===== src/rtl/seg7_pkg.sv =====
// Shared constants and types for the seven-segment scan multiplexer.
package seg7_pkg;

   localparam int N_DIGITS_DEF = 8;
   localparam int CLK_DIV_DEF = 50000;

   // All anodes high: every digit of the common-anode display is dark.
   localparam logic [7:0] ANODES_OFF = 8'hFF;

   typedef logic [2:0] digit_idx_t;
   typedef logic [3:0] nibble_t;

endpackage


===== src/rtl/scan_tick_gen.sv =====
// Prescaler that produces a one-cycle tick every CLK_DIV clocks.
// The tick marks the edge on which the scanner moves to the next digit.
module scan_tick_gen
   import seg7_pkg::*;
#(
   parameter int CLK_DIV = CLK_DIV_DEF
) (
   input  logic clk,
   input  logic reset,
   output logic tick_o
);

   localparam int PW = (CLK_DIV > 1) ? $clog2(CLK_DIV) : 1;
   localparam logic [PW-1:0] LAST = PW'(CLK_DIV - 1);

   logic [PW-1:0] count_q;
   logic [PW-1:0] count_d;

   // Tick on the terminal count and fold back to zero on the same edge,
   // so each digit dwells exactly CLK_DIV cycles.
   always_comb begin
      tick_o = (count_q == LAST);
      count_d = tick_o ? '0 : count_q + 1'b1;
   end

   // Counter register; synchronous reset restarts the dwell period.
   always_ff @(posedge clk) begin
      if (reset) begin
         count_q <= '0;
      end else begin
         count_q <= count_d;
      end
   end

endmodule


===== src/rtl/seg7_scan_mux.sv =====
// Time-multiplexed scanner for a common-anode seven-segment display.
// Host writes land in a pending buffer and are committed to the displayed
// value only when the scan wraps from the last digit back to digit 0, so a
// frame never shows a mix of old and new nibbles. BCD_4bits is meant to be
// fed to a BCD_to_sevenSeg decoder instantiated one level up.
module seg7_scan_mux
   import seg7_pkg::*;
#(
   parameter int CLK_DIV = CLK_DIV_DEF,
   parameter int N_DIGITS = N_DIGITS_DEF,
   localparam int IW = (N_DIGITS > 1) ? $clog2(N_DIGITS) : 1
) (
   input  logic                  clk,
   input  logic                  reset,
   input  logic [4*N_DIGITS-1:0] value_in,
   input  logic                  load,
   input  logic [N_DIGITS-1:0]   dp_in,
   input  logic                  blank_lz,
   output logic [3:0]            BCD_4bits,
   output logic [N_DIGITS-1:0]   anodes,
   output logic                  dp_out,
   output logic [IW-1:0]         digit_idx,
   output logic                  frame_done
);

   localparam logic [IW-1:0] LAST_IDX = IW'(N_DIGITS - 1);
   localparam logic [N_DIGITS-1:0] ONE_HOT0 = N_DIGITS'(1);
   localparam logic [N_DIGITS-1:0] DARK = ANODES_OFF[N_DIGITS-1:0];

   logic tick;

   logic [4*N_DIGITS-1:0] pendVal_q, pendVal_d;
   logic [N_DIGITS-1:0]   pendDp_q, pendDp_d;
   logic [4*N_DIGITS-1:0] dispVal_q, dispVal_d;
   logic [N_DIGITS-1:0]   dispDp_q, dispDp_d;
   logic [IW-1:0]         idx_q, idx_d;
   logic [N_DIGITS-1:0]   anodes_q, anodes_d;
   nibble_t               bcd_q, bcd_d;
   logic                  dpOut_q, dpOut_d;
   logic                  frameDone_q, frameDone_d;

   logic    frameWrap;
   logic    leadZero;
   logic    blankDigit;
   nibble_t curNibble;

   scan_tick_gen #(
      .CLK_DIV(CLK_DIV)
   ) u_tick (
      .clk   (clk),
      .reset (reset),
      .tick_o(tick)
   );

   // Next-state logic: buffer host writes, commit at frame wrap, advance
   // the scan index on each tick and precompute the registered digit drive
   // from the value that will be on display after this edge.
   always_comb begin
      pendVal_d = pendVal_q;
      pendDp_d = pendDp_q;
      dispVal_d = dispVal_q;
      dispDp_d = dispDp_q;
      idx_d = idx_q;
      anodes_d = anodes_q;
      bcd_d = bcd_q;
      dpOut_d = dpOut_q;
      frameWrap = tick && (idx_q == LAST_IDX);
      frameDone_d = frameWrap;
      leadZero = 1'b1;
      blankDigit = 1'b0;
      curNibble = 4'h0;

      if (load) begin
         pendVal_d = value_in;
         pendDp_d = dp_in;
      end

      // A load coinciding with the wrap goes straight to the display so the
      // host never loses a whole frame to the pending register.
      if (frameWrap) begin
         dispVal_d = load ? value_in : pendVal_q;
         dispDp_d = load ? dp_in : pendDp_q;
      end

      if (tick) begin
         idx_d = (idx_q == LAST_IDX) ? '0 : idx_q + 1'b1;

         for (int j = 0; j < N_DIGITS; j++) begin
            if (j >= int'(idx_d) && dispVal_d[4*j +: 4] != 4'h0) begin
               leadZero = 1'b0;
            end
            if (j == int'(idx_d)) begin
               curNibble = dispVal_d[4*j +: 4];
            end
         end

         blankDigit = blank_lz && (idx_d != '0) && leadZero && !dispDp_d[idx_d];

         if (blankDigit) begin
            anodes_d = DARK;
            bcd_d = 4'h0;
            dpOut_d = 1'b1;
         end else begin
            anodes_d = ~(ONE_HOT0 << idx_d);
            bcd_d = curNibble;
            dpOut_d = ~dispDp_d[idx_d];
         end
      end
   end

   // State and output registers; reset darkens the display, parks the index
   // on the last digit so the first tick lands on digit 0, and discards any
   // pending host value.
   always_ff @(posedge clk) begin
      if (reset) begin
         pendVal_q <= '0;
         pendDp_q <= '0;
         dispVal_q <= '0;
         dispDp_q <= '0;
         idx_q <= LAST_IDX;
         anodes_q <= DARK;
         bcd_q <= 4'h0;
         dpOut_q <= 1'b1;
         frameDone_q <= 1'b0;
      end else begin
         pendVal_q <= pendVal_d;
         pendDp_q <= pendDp_d;
         dispVal_q <= dispVal_d;
         dispDp_q <= dispDp_d;
         idx_q <= idx_d;
         anodes_q <= anodes_d;
         bcd_q <= bcd_d;
         dpOut_q <= dpOut_d;
         frameDone_q <= frameDone_d;
      end
   end

   assign BCD_4bits = bcd_q;
   assign anodes = anodes_q;
   assign dp_out = dpOut_q;
   assign digit_idx = idx_q;
   assign frame_done = frameDone_q;

endmodule

===== config.mk =====
export PLATFORM = ihp-sg13g2
export DESIGN_NAME = seg7_scan_mux
export DESIGN_NICKNAME = d
export VERILOG_FILES = /design/src/rtl/seg7_pkg.sv /design/src/rtl/scan_tick_gen.sv /design/src/rtl/seg7_scan_mux.sv
export SDC_FILE = /design/constraint.sdc
export NUM_CORES = 1
export LEC_CHECK = 0
export BUFFER_PORTS_ARGS = -buffer_cell sg13g2_buf_4
export CAP_MARGIN = 0
export CORE_ASPECT_RATIO = 0.8
export CORE_MARGIN = 20
export CORE_UTILIZATION = 26
export DETAILED_ROUTE_END_ITERATION = 6
export HOLD_SLACK_MARGIN = 0.15
export RECOVER_POWER = 100
export SLEW_MARGIN = 40
export SYNTH_ARGS = -nofsm -noshare
export SYNTH_HDL_FRONTEND = slang
export SYNTH_HIERARCHICAL = 1
export SYNTH_SLANG_ARGS = --single-unit

===== constraint.sdc =====
create_clock -name clk -period 3.7 [get_ports clk]
set_input_delay 0.555 -clock clk [delete_from_list [all_inputs] [get_ports clk]]
set_output_delay 0.555 -clock clk [all_outputs]
set_load 0.03 [all_outputs]

==> key figures, run 1 <==
Clocking
  – CTS hold repair buffers: 0
  – Worst-path clk slew: 30 ps
  – PostCTS Resize Cnt: 0
  – Clock buffer depth: 2
  – CTS buffer count: 17
  – CTS root buf: buf_8
  – Total number of H-tree levels: 4
  – TritonCTS clock tree: built
  – Postcts setup bufs: 0
  – Clock sinks: 111
  – Clock latency on the worst-skew pair: 300 ps

Timing
  – Crit path time final: 2305 ps
  – Max-slew headroom: 0.7680
  – Worst slew pin tran: 581.6 ps
  – Final setup fails: 0
  – Final hold slack: 311.5 ps
  – Peak Freq: 0.4339 GHz
  – Final period utilization: 0.6229
  – TNS Setup: 0 ps
  – Max-fanout violation count: 1
  – Final hold vios: 0
  – RSZ-0062 raised after global routing: false
  – Slew Viols, Final: 0
  – Clock Skews: 3.732 ps

GRT
  – GRT overflow: 0
  – Maximum number of pins on one net before global-route repair: 17
  – All-Layer GR Usage: 0.04701
  – Vias in the first global route: 4511
  – Initial antenna violation count: 0
  – First-pass GRT wire length: 29840 µm

Finish
  – FF+latch area: 5438 µm²
  – Multi-input gate area in the final layout: 4146 µm²
  – # diodes: 0
  – Synth-to-layout area growth: 21.67%
  – Layout net count: 788
  – Fillers: 2412
  – Share of post-route cells with drive strength above 1: 0.09017

Worst setup path
  – FF-to-FF End: anodes[6]
  – Max FO, Critical Path: 8
  – WP data required: 3860 ps
  – CP Class: flop to flop
  – Cells on worst reg2reg path: 9
  – Crit path DAT: 2470 ps
  – Flop2flop setup slack: 1400 ps
  – Setup crit end: anodes[6]
  – Crit Reg-Reg Startpoint: u_tick/count_q[1]
  – Crit start category: flop
  – Crit path capture type: flop
  – Origin of the worst setup path: u_tick/count_q[1]

Routing
  – DRC Markers: 0
  – Routed Wire Length: 19330 µm
  – First-pass DRT Iterations: 5
  – Total number of vias: 4061
  – DRT antenna net count: 0
  – Initial DRC Count: 116
  – Post-DR wirelength/cell: 26.02 µm
  – Vias/cell: 5.466

Power
  – VDD IR max: 4.869 mV
  – Sequential share of power: 0.599
  – Logic pwr share: 0.041
  – Switching Fraction: 0.1465
  – Switching power: 0.0004021 W
  – PD cells: 224.2 nW/µm²
  – Clk pwr share: 0.360
  – Internal power: 0.002341 W
  – LEAKAGE: 1628 nW

Floorplan
  – CORE AREA: 37310 µm²
  – Die footprint: 56140 µm²
  – IO Pins: 61
  – Taps Inserted: 0
  – Row cnt: 45
  – Starting density of the core: 0.2697
  – Die Y: 216.0 µm
  – Chip width: 260.0 µm

Logic synthesis
  – Post-Synthesis Cells: 548
  – Post-synth cell types: 31
  – Sequential fraction of the synthesis area: 0.5404
  – Synth warn: 4
  – Mapped cell area: 10060 µm²
  – Yosys reg bits: 111
  – Syn avg cell area: 18.36 µm²

Placement
  – Port Buf Inserts: 60
  – Detail Placement HPWL: 15630 µm
  – Final GP Congestion: 0.5124

Outcome
  – Outcome: complete, but fails checks
  – Violations in the final reports: fanout limit

Hold path
  – HP Class: flop to flop

Job
  – Max_cap viols: 0
-- state kept, by name, summed over array words and instances (netlist names) --
register and cells:
dispDp_q 7, dp_out 1, u_tick/count_q 16, BCD_4bits 4
pendDp_q 8, frame_done 1, dispVal_q 31, anodes 8
digit_idx 3, pendVal_q 32
-- worst min path at each step --
stage | slack [ps] | endpoint | cells after the start | start
final | 310 | dispDp_q[2] | 2 | dispDp_q[2]
after floorplan | 280 | u_tick/count_q[0] | 1 | u_tick/count_q[0]
after global routing | 330 | dispDp_q[4] | 2 | dispDp_q[4]
after global placement | 300 | dispDp_q[6] | 2 | dispDp_q[6]
after CTS | 320 | dispDp_q[4] | 2 | dispDp_q[4]
after detailed placement | 310 | dispDp_q[4] | 2 | dispDp_q[4]
-- cell type report --
type	instances	share of cell area
clock inverter	1	0.0004446
multi-input combinational	391	0.3386
sequential	111	0.4441
inverter	6	0.002667
tie	111	0.06580
timing repair buffer	106	0.08714
clock buffer	17	0.06120
-- critical path, stage by stage (launching register included) --
cell and delay (ps):
dfrbpq_1 210, nand4_1 330, nor2b_1 150, and2_1 180, and4_1 250, buf_1 200
nand4_1 160, nand4_1 80, nand4_1 480, a21oi_2 140
-- Yosys cell counts --
| cell | n | area share |
|---|---|---|
| dfrbpq_1 | 111 | 0.54 |
| nor2_1 | 103 | 0.074 |
| mux2_1 | 55 | 0.099 |
| and2_1 | 47 | 0.042 |
| nor3_1 | 42 | 0.038 |
| nor4_1 | 21 | 0.023 |
| buf_1 | 16 | 0.012 |
| buf_2 | 15 | 0.014 |
| xnor2_1 | 14 | 0.020 |
| nand2_1 | 13 | 0.0094 |
| nand3_1 | 13 | 0.012 |
| nand4_1 | 13 | 0.014 |
| o21ai_1 | 10 | 0.0090 |
| a21oi_1 | 8 | 0.0072 |
| a22oi_1 | 8 | 0.0086 |
| nor2b_1 | 8 | 0.0072 |
| nand2b_1 | 7 | 0.0063 |
| a21oi_2 | 6 | 0.0087 |
| inv_1 | 6 | 0.0032 |
| a21o_1 | 5 | 0.0063 |
| or2_1 | 5 | 0.0045 |
| buf_8 | 4 | 0.0094 |
| a221oi_1 | 3 | 0.0043 |
| and4_1 | 3 | 0.0043 |
| nor4_2 | 3 | 0.0065 |
| buf_4 | 2 | 0.0029 |
| tiehi | 2 | 0.0014 |
| xor2_1 | 2 | 0.0029 |
| buf_16 | 1 | 0.0045 |
| mux4_1 | 1 | 0.0038 |
| nor3_2 | 1 | 0.0016 |
-- power by group through the flow --
stage                     logic (W)  registers (W)  clock network [W]
after CTS                  0.000115        0.00164            0.00100
final                      0.000113        0.00164           0.000989
after floorplan           0.0000699        0.00166                  0
after global placement     0.000114        0.00166                  0
after global routing       0.000126        0.00164            0.00105
after detailed placement   0.000114        0.00166                  0
-- metrics by stage --
step / area, µm² / power [W] / worst slack, ps / utilization / std cells
after global placement: 11640 / 0.001772 / 1449 / 0.3119 / 725
after global routing: 12240 / 0.002818 / 1118 / 0.3281 / 743
after floorplan: 10850 / 0.001725 / 2223 / - / 657
after CTS: 12390 / 0.002762 / 1351 / 0.3321 / 743
after detailed placement: 11640 / 0.001772 / 1369 / 0.3119 / 725
final: 12240 / 0.002745 / 1395 / 0.3281 / 743
-- cell usage in the layout (no fill, tap or decap), types with 16 or more instances in the layout --
master	synthesis	final
mux2_1	55	55
buf_16	1	16
nor4_1	21	22
buf_1	16	65
tiehi	2	111
buf_4	2	41
nor2_1	103	103
dfrbpq_1	111	111
and2_1	47	47
nor3_1	42	42
-- logic make-up after synthesis --
| kind of cell | synth area share |
|---|---|
| other | 0.001443 |
| AO/OA/AOI/OAI | 0.04415 |
| buffers and inverters | 0.04508 |
| flip-flops | 0.5404 |
| AND/OR/NAND/NOR | 0.2429 |
| multiplexers | 0.1030 |
| XOR/XNOR | 0.02308 |
-- per-layer routing --
metal   GRT usage  vias to the layer above  wire [µm]
Metal5          0                        -          7
Metal1          -                     2246          -
Metal3    0.08536                       48       9669
Metal2     0.1046                     1763       9456
Metal4          0                        4        197
Power figures use the tool's default switching activity.
==> run 2, diff against run 1 <==
==> constraint.sdc (replaced) <==
create_clock -name clk -period 1.9 [get_ports clk]
set_input_delay 0.285 -clock clk [delete_from_list [all_inputs] [get_ports clk]]
set_output_delay 0.285 -clock clk [all_outputs]
set_load 0.03 [all_outputs]
==> run 2 against run 1 <==
Net effect:
- power increased by 95%
- critical endpoint unchanged
- critical path type unchanged
- die area is the same
- the run still ends with fanout limit unresolved
- highest routed layer is now Metal4
- cell count is 1.7% higher
==> key figures, run 2 (synthesis gave the netlist of run 1 again) <==
Outcome
  – Outcome: complete, but fails checks
  – Violations in the final reports: fanout limit

Hold path
  – HP Class: input port to flop

Power
  – LEAKAGE: 1611 nW (-1.1%)
  – Switching power: 0.0007784 W (+94%)
  – Clk pwr share: 0.359 (about the same)
  – Logic pwr share: 0.042 (about the same)
  – Internal power: 0.004560 W (+95%)
  – Sequential share of power: 0.599 (about the same)
  – VDD IR max: 5.792 mV (+19%)
  – Switching Fraction: 0.1458 (-0.0007106)
  – PD cells: 430.4 nW/µm² (+92%)

Timing
  – Final hold vios: 0 (unchanged)
  – Max-slew headroom: 0.8852 (+0.1172)
  – Clock Skews: 5.262 ps (+1.530 ps)
  – Final period utilization: 0.9089 (+0.2860)
  – Worst slew pin tran: 287.8 ps (-293.8 ps)
  – Final setup fails: 0 (unchanged)
  – Slew Viols, Final: 0 (unchanged)
  – TNS Setup: 0 ps (unchanged)
  – Max-fanout violation count: 1 (unchanged)
  – Crit path time final: 1727 ps (-577.8 ps)
  – RSZ-0062 raised after global routing: false
  – Peak Freq: 0.5791 GHz (+33%)

Worst setup path
  – Crit start category: flop
  – Critical path's most frequent cell: nand4_1
  – Critical-path cell list: nand4_1, nor4_2, and2_2, and4_1, buf_2, nand4_1, nand4_1, nand4_1, buf_4, a21oi_2
  – CP peak stage delay: 220 ps (-260 ps)
  – Critical path buffer and inverter count: 2 (+1)
  – Slowest cell on the critical path: dfrbpq_1
  – WP data required: 2070 ps (-1790 ps)
  – Max FO, Critical Path: 8 (unchanged)
  – Crit path DAT: 1900 ps (-570 ps)
  – Worst path top cell family by delay: simple AND/OR/NAND/NOR gates
  – Crit path capture type: flop
  – CP Class: flop to flop

Routing
  – First-pass DRT Iterations: 4 (-1)
  – DRT antenna net count: 0 (unchanged)
  – DRC Markers: 0 (unchanged)
  – Initial DRC Count: 144 (+24%)
  – Total number of vias: 4130 (+1.7%)
  – Vias/cell: 5.463 (about the same)
  – Routed Wire Length: 19250 µm (-0.40%)
  – Post-DR wirelength/cell: 25.47 µm (-2.1%)

GRT
  – First-pass GRT wire length: 29900 µm (+0.22%)
  – All-Layer GR Usage: 0.04684 (-0.0001716)
  – Vias in the first global route: 4555 (+0.98%)
  – Maximum number of pins on one net before global-route repair: 17 (unchanged)
  – Initial antenna violation count: 0 (unchanged)
  – GRT overflow: 0 (unchanged)

Finish
  – Multi-input gate area in the final layout: 4180 µm² (+0.83%)
  – Largest regs: pendVal_q: 32 flops, dispVal_q: 31 flops, u_tick/count_q: 16 flops
  – Most frequent cells in the layout: dfrbpq_1, tiehi, nor2_1
  – Synth-to-layout area growth: 23.30%
  – Max reg flops: 32 (unchanged)
  – Share of post-route cells with drive strength above 1: 0.1032 (+0.01300)
  – Fillers: 2448 (+1.5%)
  – Final core occ: 0.3325 (+0.004377)
  – FF+latch area: 5438 µm² (unchanged)
  – Biggest register: pendVal_q
  – # diodes: 0 (unchanged)
  – Layout net count: 801 (+1.6%)

Clocking
  – Total number of H-tree levels: 4 (unchanged)
  – Clock latency on the worst-skew pair: 290 ps (about the same)
  – Clock sinks: 111 (unchanged)
  – CTS root buf: buf_8
  – CTS buffer count: 17 (unchanged)
  – Worst-path clk slew: 30 ps (about the same)
  – TritonCTS clock tree: built
  – Clock buffer depth: 2 (unchanged)

Placement
  – Detail Placement HPWL: 15770 µm (+0.91%)
  – Port Buf Inserts: 60 (unchanged)
  – Final GP Congestion: 0.5115 (-0.18%)

Floorplan
  – CORE AREA: 37310 µm² (unchanged)
  – Taps Inserted: 0 (unchanged)
  – Die Y: 216.0 µm (unchanged)
  – Starting density of the core: 0.2697 (unchanged)
  – Row cnt: 45 (unchanged)
  – Die footprint: 56140 µm² (unchanged)
  – Chip width: 260.0 µm (unchanged)
  – IO Pins: 61 (unchanged)

Job
  – Max_cap viols: 0 (unchanged)
## run 2: cell types whose count changed in the layout (fill, tap and decap cells not counted), sizes merged
cell	previous run	this run
buf	123	136
## run 2: per-stage QoR
step / setup WS, ps / cell area (µm²) / total power (W) / hold slack (ps) / cells
floorplan: 422.9 / 10850 / 0.003360 / 277.4 / 657
detailed placement: 23.80 / 11730 / 0.003453 / 305.3 / 737
finish: 173.2 / 12410 / 0.005340 / 272.0 / 756
global placement: 49.16 / 11730 / 0.003453 / 302.3 / 737
global route: 13.70 / 12410 / 0.005483 / 257.3 / 756
CTS: 4.259 / 12480 / 0.005384 / 241.4 / 755
## run 2: per-layer routing
layer / share of wire / wire length, µm / vias up / track usage
Metal5: 0 / 0 / - / 0
Metal4: 0.012 / 232 / 0 / 0
Metal3: 0.51 / 9736 / 40 / 0.08662
Metal2: 0.48 / 9284 / 1805 / 0.1022
Metal1: - / - / 2285 / -
## run 2: what timing repair did
item / CTS / global route
endpoints found under the hold margin: 0 / 0
setup endpoints to repair: 0 / 20
resized for setup: 0 / 5
setup buffers: 0 / 1
hold buffers: 0 / 0
## run 2: area by class of cell
class | count | share of cell area
Sequential cell | 111 | 0.4383
Multi-Input combinational cell | 391 | 0.3369
Timing Repair Buffer | 119 | 0.09637
Tie cell | 111 | 0.06493
Clock buffer | 17 | 0.06040
Inverter | 6 | 0.002632
Clock inverter | 1 | 0.0004387
## run 2: power by group through the flow
stage	Combinational (W)	Sequential [W]	Clock, W
floorplan	0.000136	0.00322	0
global placement	0.000226	0.00323	0
detailed placement	0.000225	0.00323	0
CTS	0.000226	0.00320	0.00196
global route	0.000252	0.00320	0.00203
finish	0.000224	0.00320	0.00192
## run 2: path summary, 6_finish.rpt
path         cells after the start           end  slack [ps]              start
max                             10     anodes[6]         170  u_tick/count_q[9]
min                              3  pendVal_q[6]         270        value_in[6]
max reg2reg                     10     anodes[6]         170  u_tick/count_q[9]
min reg2reg                      2   dispDp_q[6]         310        dispDp_q[6]
## run 2: worst min-delay path, delay by kind of cell
family	cells	cell delay, ps
simple gates	1	70
mux	1	120
buf+inv	1	60
==> run 3, diff against run 2 <==
--- a/config.mk
+++ b/config.mk
@@ -11,7 +11,7 @@
 export CORE_MARGIN = 20
 export CORE_UTILIZATION = 26
 export DETAILED_ROUTE_END_ITERATION = 6
-export HOLD_SLACK_MARGIN = 0.15
+export PLACE_DENSITY = 0.39
 export RECOVER_POWER = 100
 export SLEW_MARGIN = 40
 export SYNTH_ARGS = -nofsm -noshare
==> run 3 against run 2 <==
Net effect:
- the run still ends with fanout limit unresolved
- register-to-register slack got worse by 20 ps
- worst hold slack worse by 22 ps
- die area unchanged
- non-clock buffer count up 5
- combinational power hardly changed
- fmax down 1.0%
- design area grew 0.26%
- clock power hardly changed
- via count is 0.27% lower
- largest cell class unchanged
- largest power group unchanged
- highest routed layer unchanged
==> key figures, run 3 (synthesis gave the netlist of run 1 again) <==
Timing
  – Slew Viols, Final: 0 (unchanged)
  – Crit path time final: 1744 ps (+17.40 ps)
  – Peak Freq: 0.5733 GHz (-1.0%)
  – Final hold vios: 0 (unchanged)
  – TNS Setup: 0 ps (unchanged)
  – Clock Skews: 2.046 ps (-3.216 ps)
  – Max-fanout violation count: 1 (unchanged)
  – Max-slew headroom: 0.8704 (-0.01483)
  – Final setup fails: 0 (unchanged)
  – Final WS setup: 155.8 ps (-17.40 ps)
  – Final period utilization: 0.9180 (+0.009159)
  – Worst slew pin tran: 325.0 ps (+37.19 ps)

Worst setup path
  – CP Class: flop to flop
  – Max FO, Critical Path: 7 (-1)
  – WP data required: 2080 ps (about the same)
  – Crit path DAT: 1930 ps (+30 ps)
  – Crit start category: flop
  – Crit path capture type: flop

Routing
  – WL Metal4: 86 µm (-63%)
  – Metal3 wire len: 9824 µm (+0.90%)
  – DRT antenna net count: 0 (unchanged)
  – First-pass DRT Iterations: 4 (unchanged)
  – Wl on Metal2: 10840 µm (+17%)
  – Routed Wire Length: 20750 µm (+7.8%)
  – Total number of vias: 4119 (-0.27%)
  – Vias/cell: 5.413 (-0.92%)
  – Post-DR wirelength/cell: 27.26 µm (+7.0%)
  – DRC Markers: 0 (unchanged)
  – Initial DRC Count: 168 (+17%)

Placement
  – Pre-CTS setup slack: -180.4 ps (-204.2 ps)
  – Detail Placement HPWL: 16690 µm (+5.8%)
  – DP Area: 11740 µm² (about the same)
  – Final GP Congestion: 0.5068 (-0.92%)
  – Port Buf Inserts: 60 (unchanged)

Floorplan
  – Taps Inserted: 0 (unchanged)
  – Chip width: 260.0 µm (unchanged)
  – IO Pins: 61 (unchanged)
  – Row cnt: 45 (unchanged)
  – Die Y: 216.0 µm (unchanged)
  – Die footprint: 56140 µm² (unchanged)
  – Starting density of the core: 0.2697 (unchanged)
  – CORE AREA: 37310 µm² (unchanged)

Finish
  – Largest regs: pendVal_q: 32 flops, dispVal_q: 31 flops, u_tick/count_q: 16 flops
  – Most frequent cells in the layout: dfrbpq_1, tiehi, nor2_1
  – Multi-input gate area in the final layout: 4169 µm² (-0.26%)
  – FF+latch area: 5438 µm² (unchanged)
  – Fillers: 2461 (+0.53%)
  – Fin area: 12440 µm² (+0.26%)
  – Layout net count: 806 (+0.62%)
  – Share of post-route cells with drive strength above 1: 0.1025 (-0.0006779)
  – Max reg flops: 32 (unchanged)
  – Final core occ: 0.3334 (+0.0008750)
  – Synth-to-layout area growth: 23.62%
  – Biggest register: pendVal_q
  – # diodes: 0 (unchanged)

Clocking
  – Clock sinks: 111 (unchanged)
  – Clock buffer depth: 2 (unchanged)
  – TritonCTS clock tree: built
  – CTS hold repair buffers: 0 (unchanged)
  – CTS buffer count: 17 (unchanged)
  – CTS root buf: buf_8
  – Total number of H-tree levels: 4 (unchanged)
  – Worst-path clk slew: 30 ps (about the same)
  – Clock latency on the worst-skew pair: 300 ps (about the same)

Job
  – Max_cap viols: 0 (unchanged)

GRT
  – GRT overflow: 0 (unchanged)
  – Maximum number of pins on one net before global-route repair: 17 (unchanged)
  – First-pass GRT wire length: 32400 µm (+8.4%)
  – Vias in the first global route: 4603 (+1.1%)
  – All-Layer GR Usage: 0.05115 (+0.004308)
  – Initial antenna violation count: 0 (unchanged)

Outcome
  – Outcome: complete, but fails checks
  – Violations in the final reports: fanout limit

Power
  – VDD IR max: 5.961 mV (+2.9%)
  – PD cells: 430.1 nW/µm² (about the same)
  – LEAKAGE: 1607 nW (-0.24%)

Hold path
  – HP Class: input port to flop
## run 3: what timing repair did
action | 4_1_cts | 5_1_grt
setup endpoints to repair | 20 | 9
setup buffers | 3 | 1
resized for setup | 1 | 4
hold endpoints to repair | 0 | 0
pin swaps | 0 | 2
cloned | 0 | 0
## run 3: final timing paths
| check | startpoint | endpoint | slack [ps] | cells after the start |
|---|---|---|---|---|
| hold / removal | reset | u_tick/count_q[3] | 250 | 2 |
| hold reg to reg | u_tick/count_q[0] | u_tick/count_q[0] | 320 | 1 |
| setup reg to reg | u_tick/count_q[6] | anodes[6] | 160 | 10 |
| setup / recovery | u_tick/count_q[6] | anodes[6] | 160 | 10 |
## run 3: metal layers
metal	share of wire	vias up	GRT usage
Metal3	0.47	20	0.08932
Metal2	0.52	1808	0.1186
Metal1	-	2291	-
Metal5	0	-	0
Metal4	0.0041	0	0
## run 3: critical path: stages, from the launching register on
cell,delay (ps)
dfrbpq_1,180
nand4_1,180
nor4_2,170
and2_2,170
and4_1,170
buf_2,150
nor2_1,60
o21ai_1,130
nand4_1,200
buf_4,150
a21oi_2,70
## run 3: per-stage QoR
stage	hold WS, ps	cells	total power (W)
after floorplan	277.4	657	0.003360
after global placement	301.8	739	0.003455
after detailed placement	307.4	739	0.003457
after CTS	132.3	760	0.005423
after global routing	236.2	761	0.005538
final	250.3	761	0.005351
## run 3: cell type report
class                           count  share of cell area
Sequential cell                   111              0.4371
Clock inverter                      1           0.0004376
Clock buffer                       17             0.06024
Multi-Input combinational cell    391              0.3352
Tie cell                          111             0.06476
Inverter                            6            0.002625
Timing Repair Buffer              124             0.09962
## run 3: power by group
part	internal, W	switching (W)
sequential	0.00319	0.0000142
clock	0.00126	0.000664
combinational	0.000112	0.000111
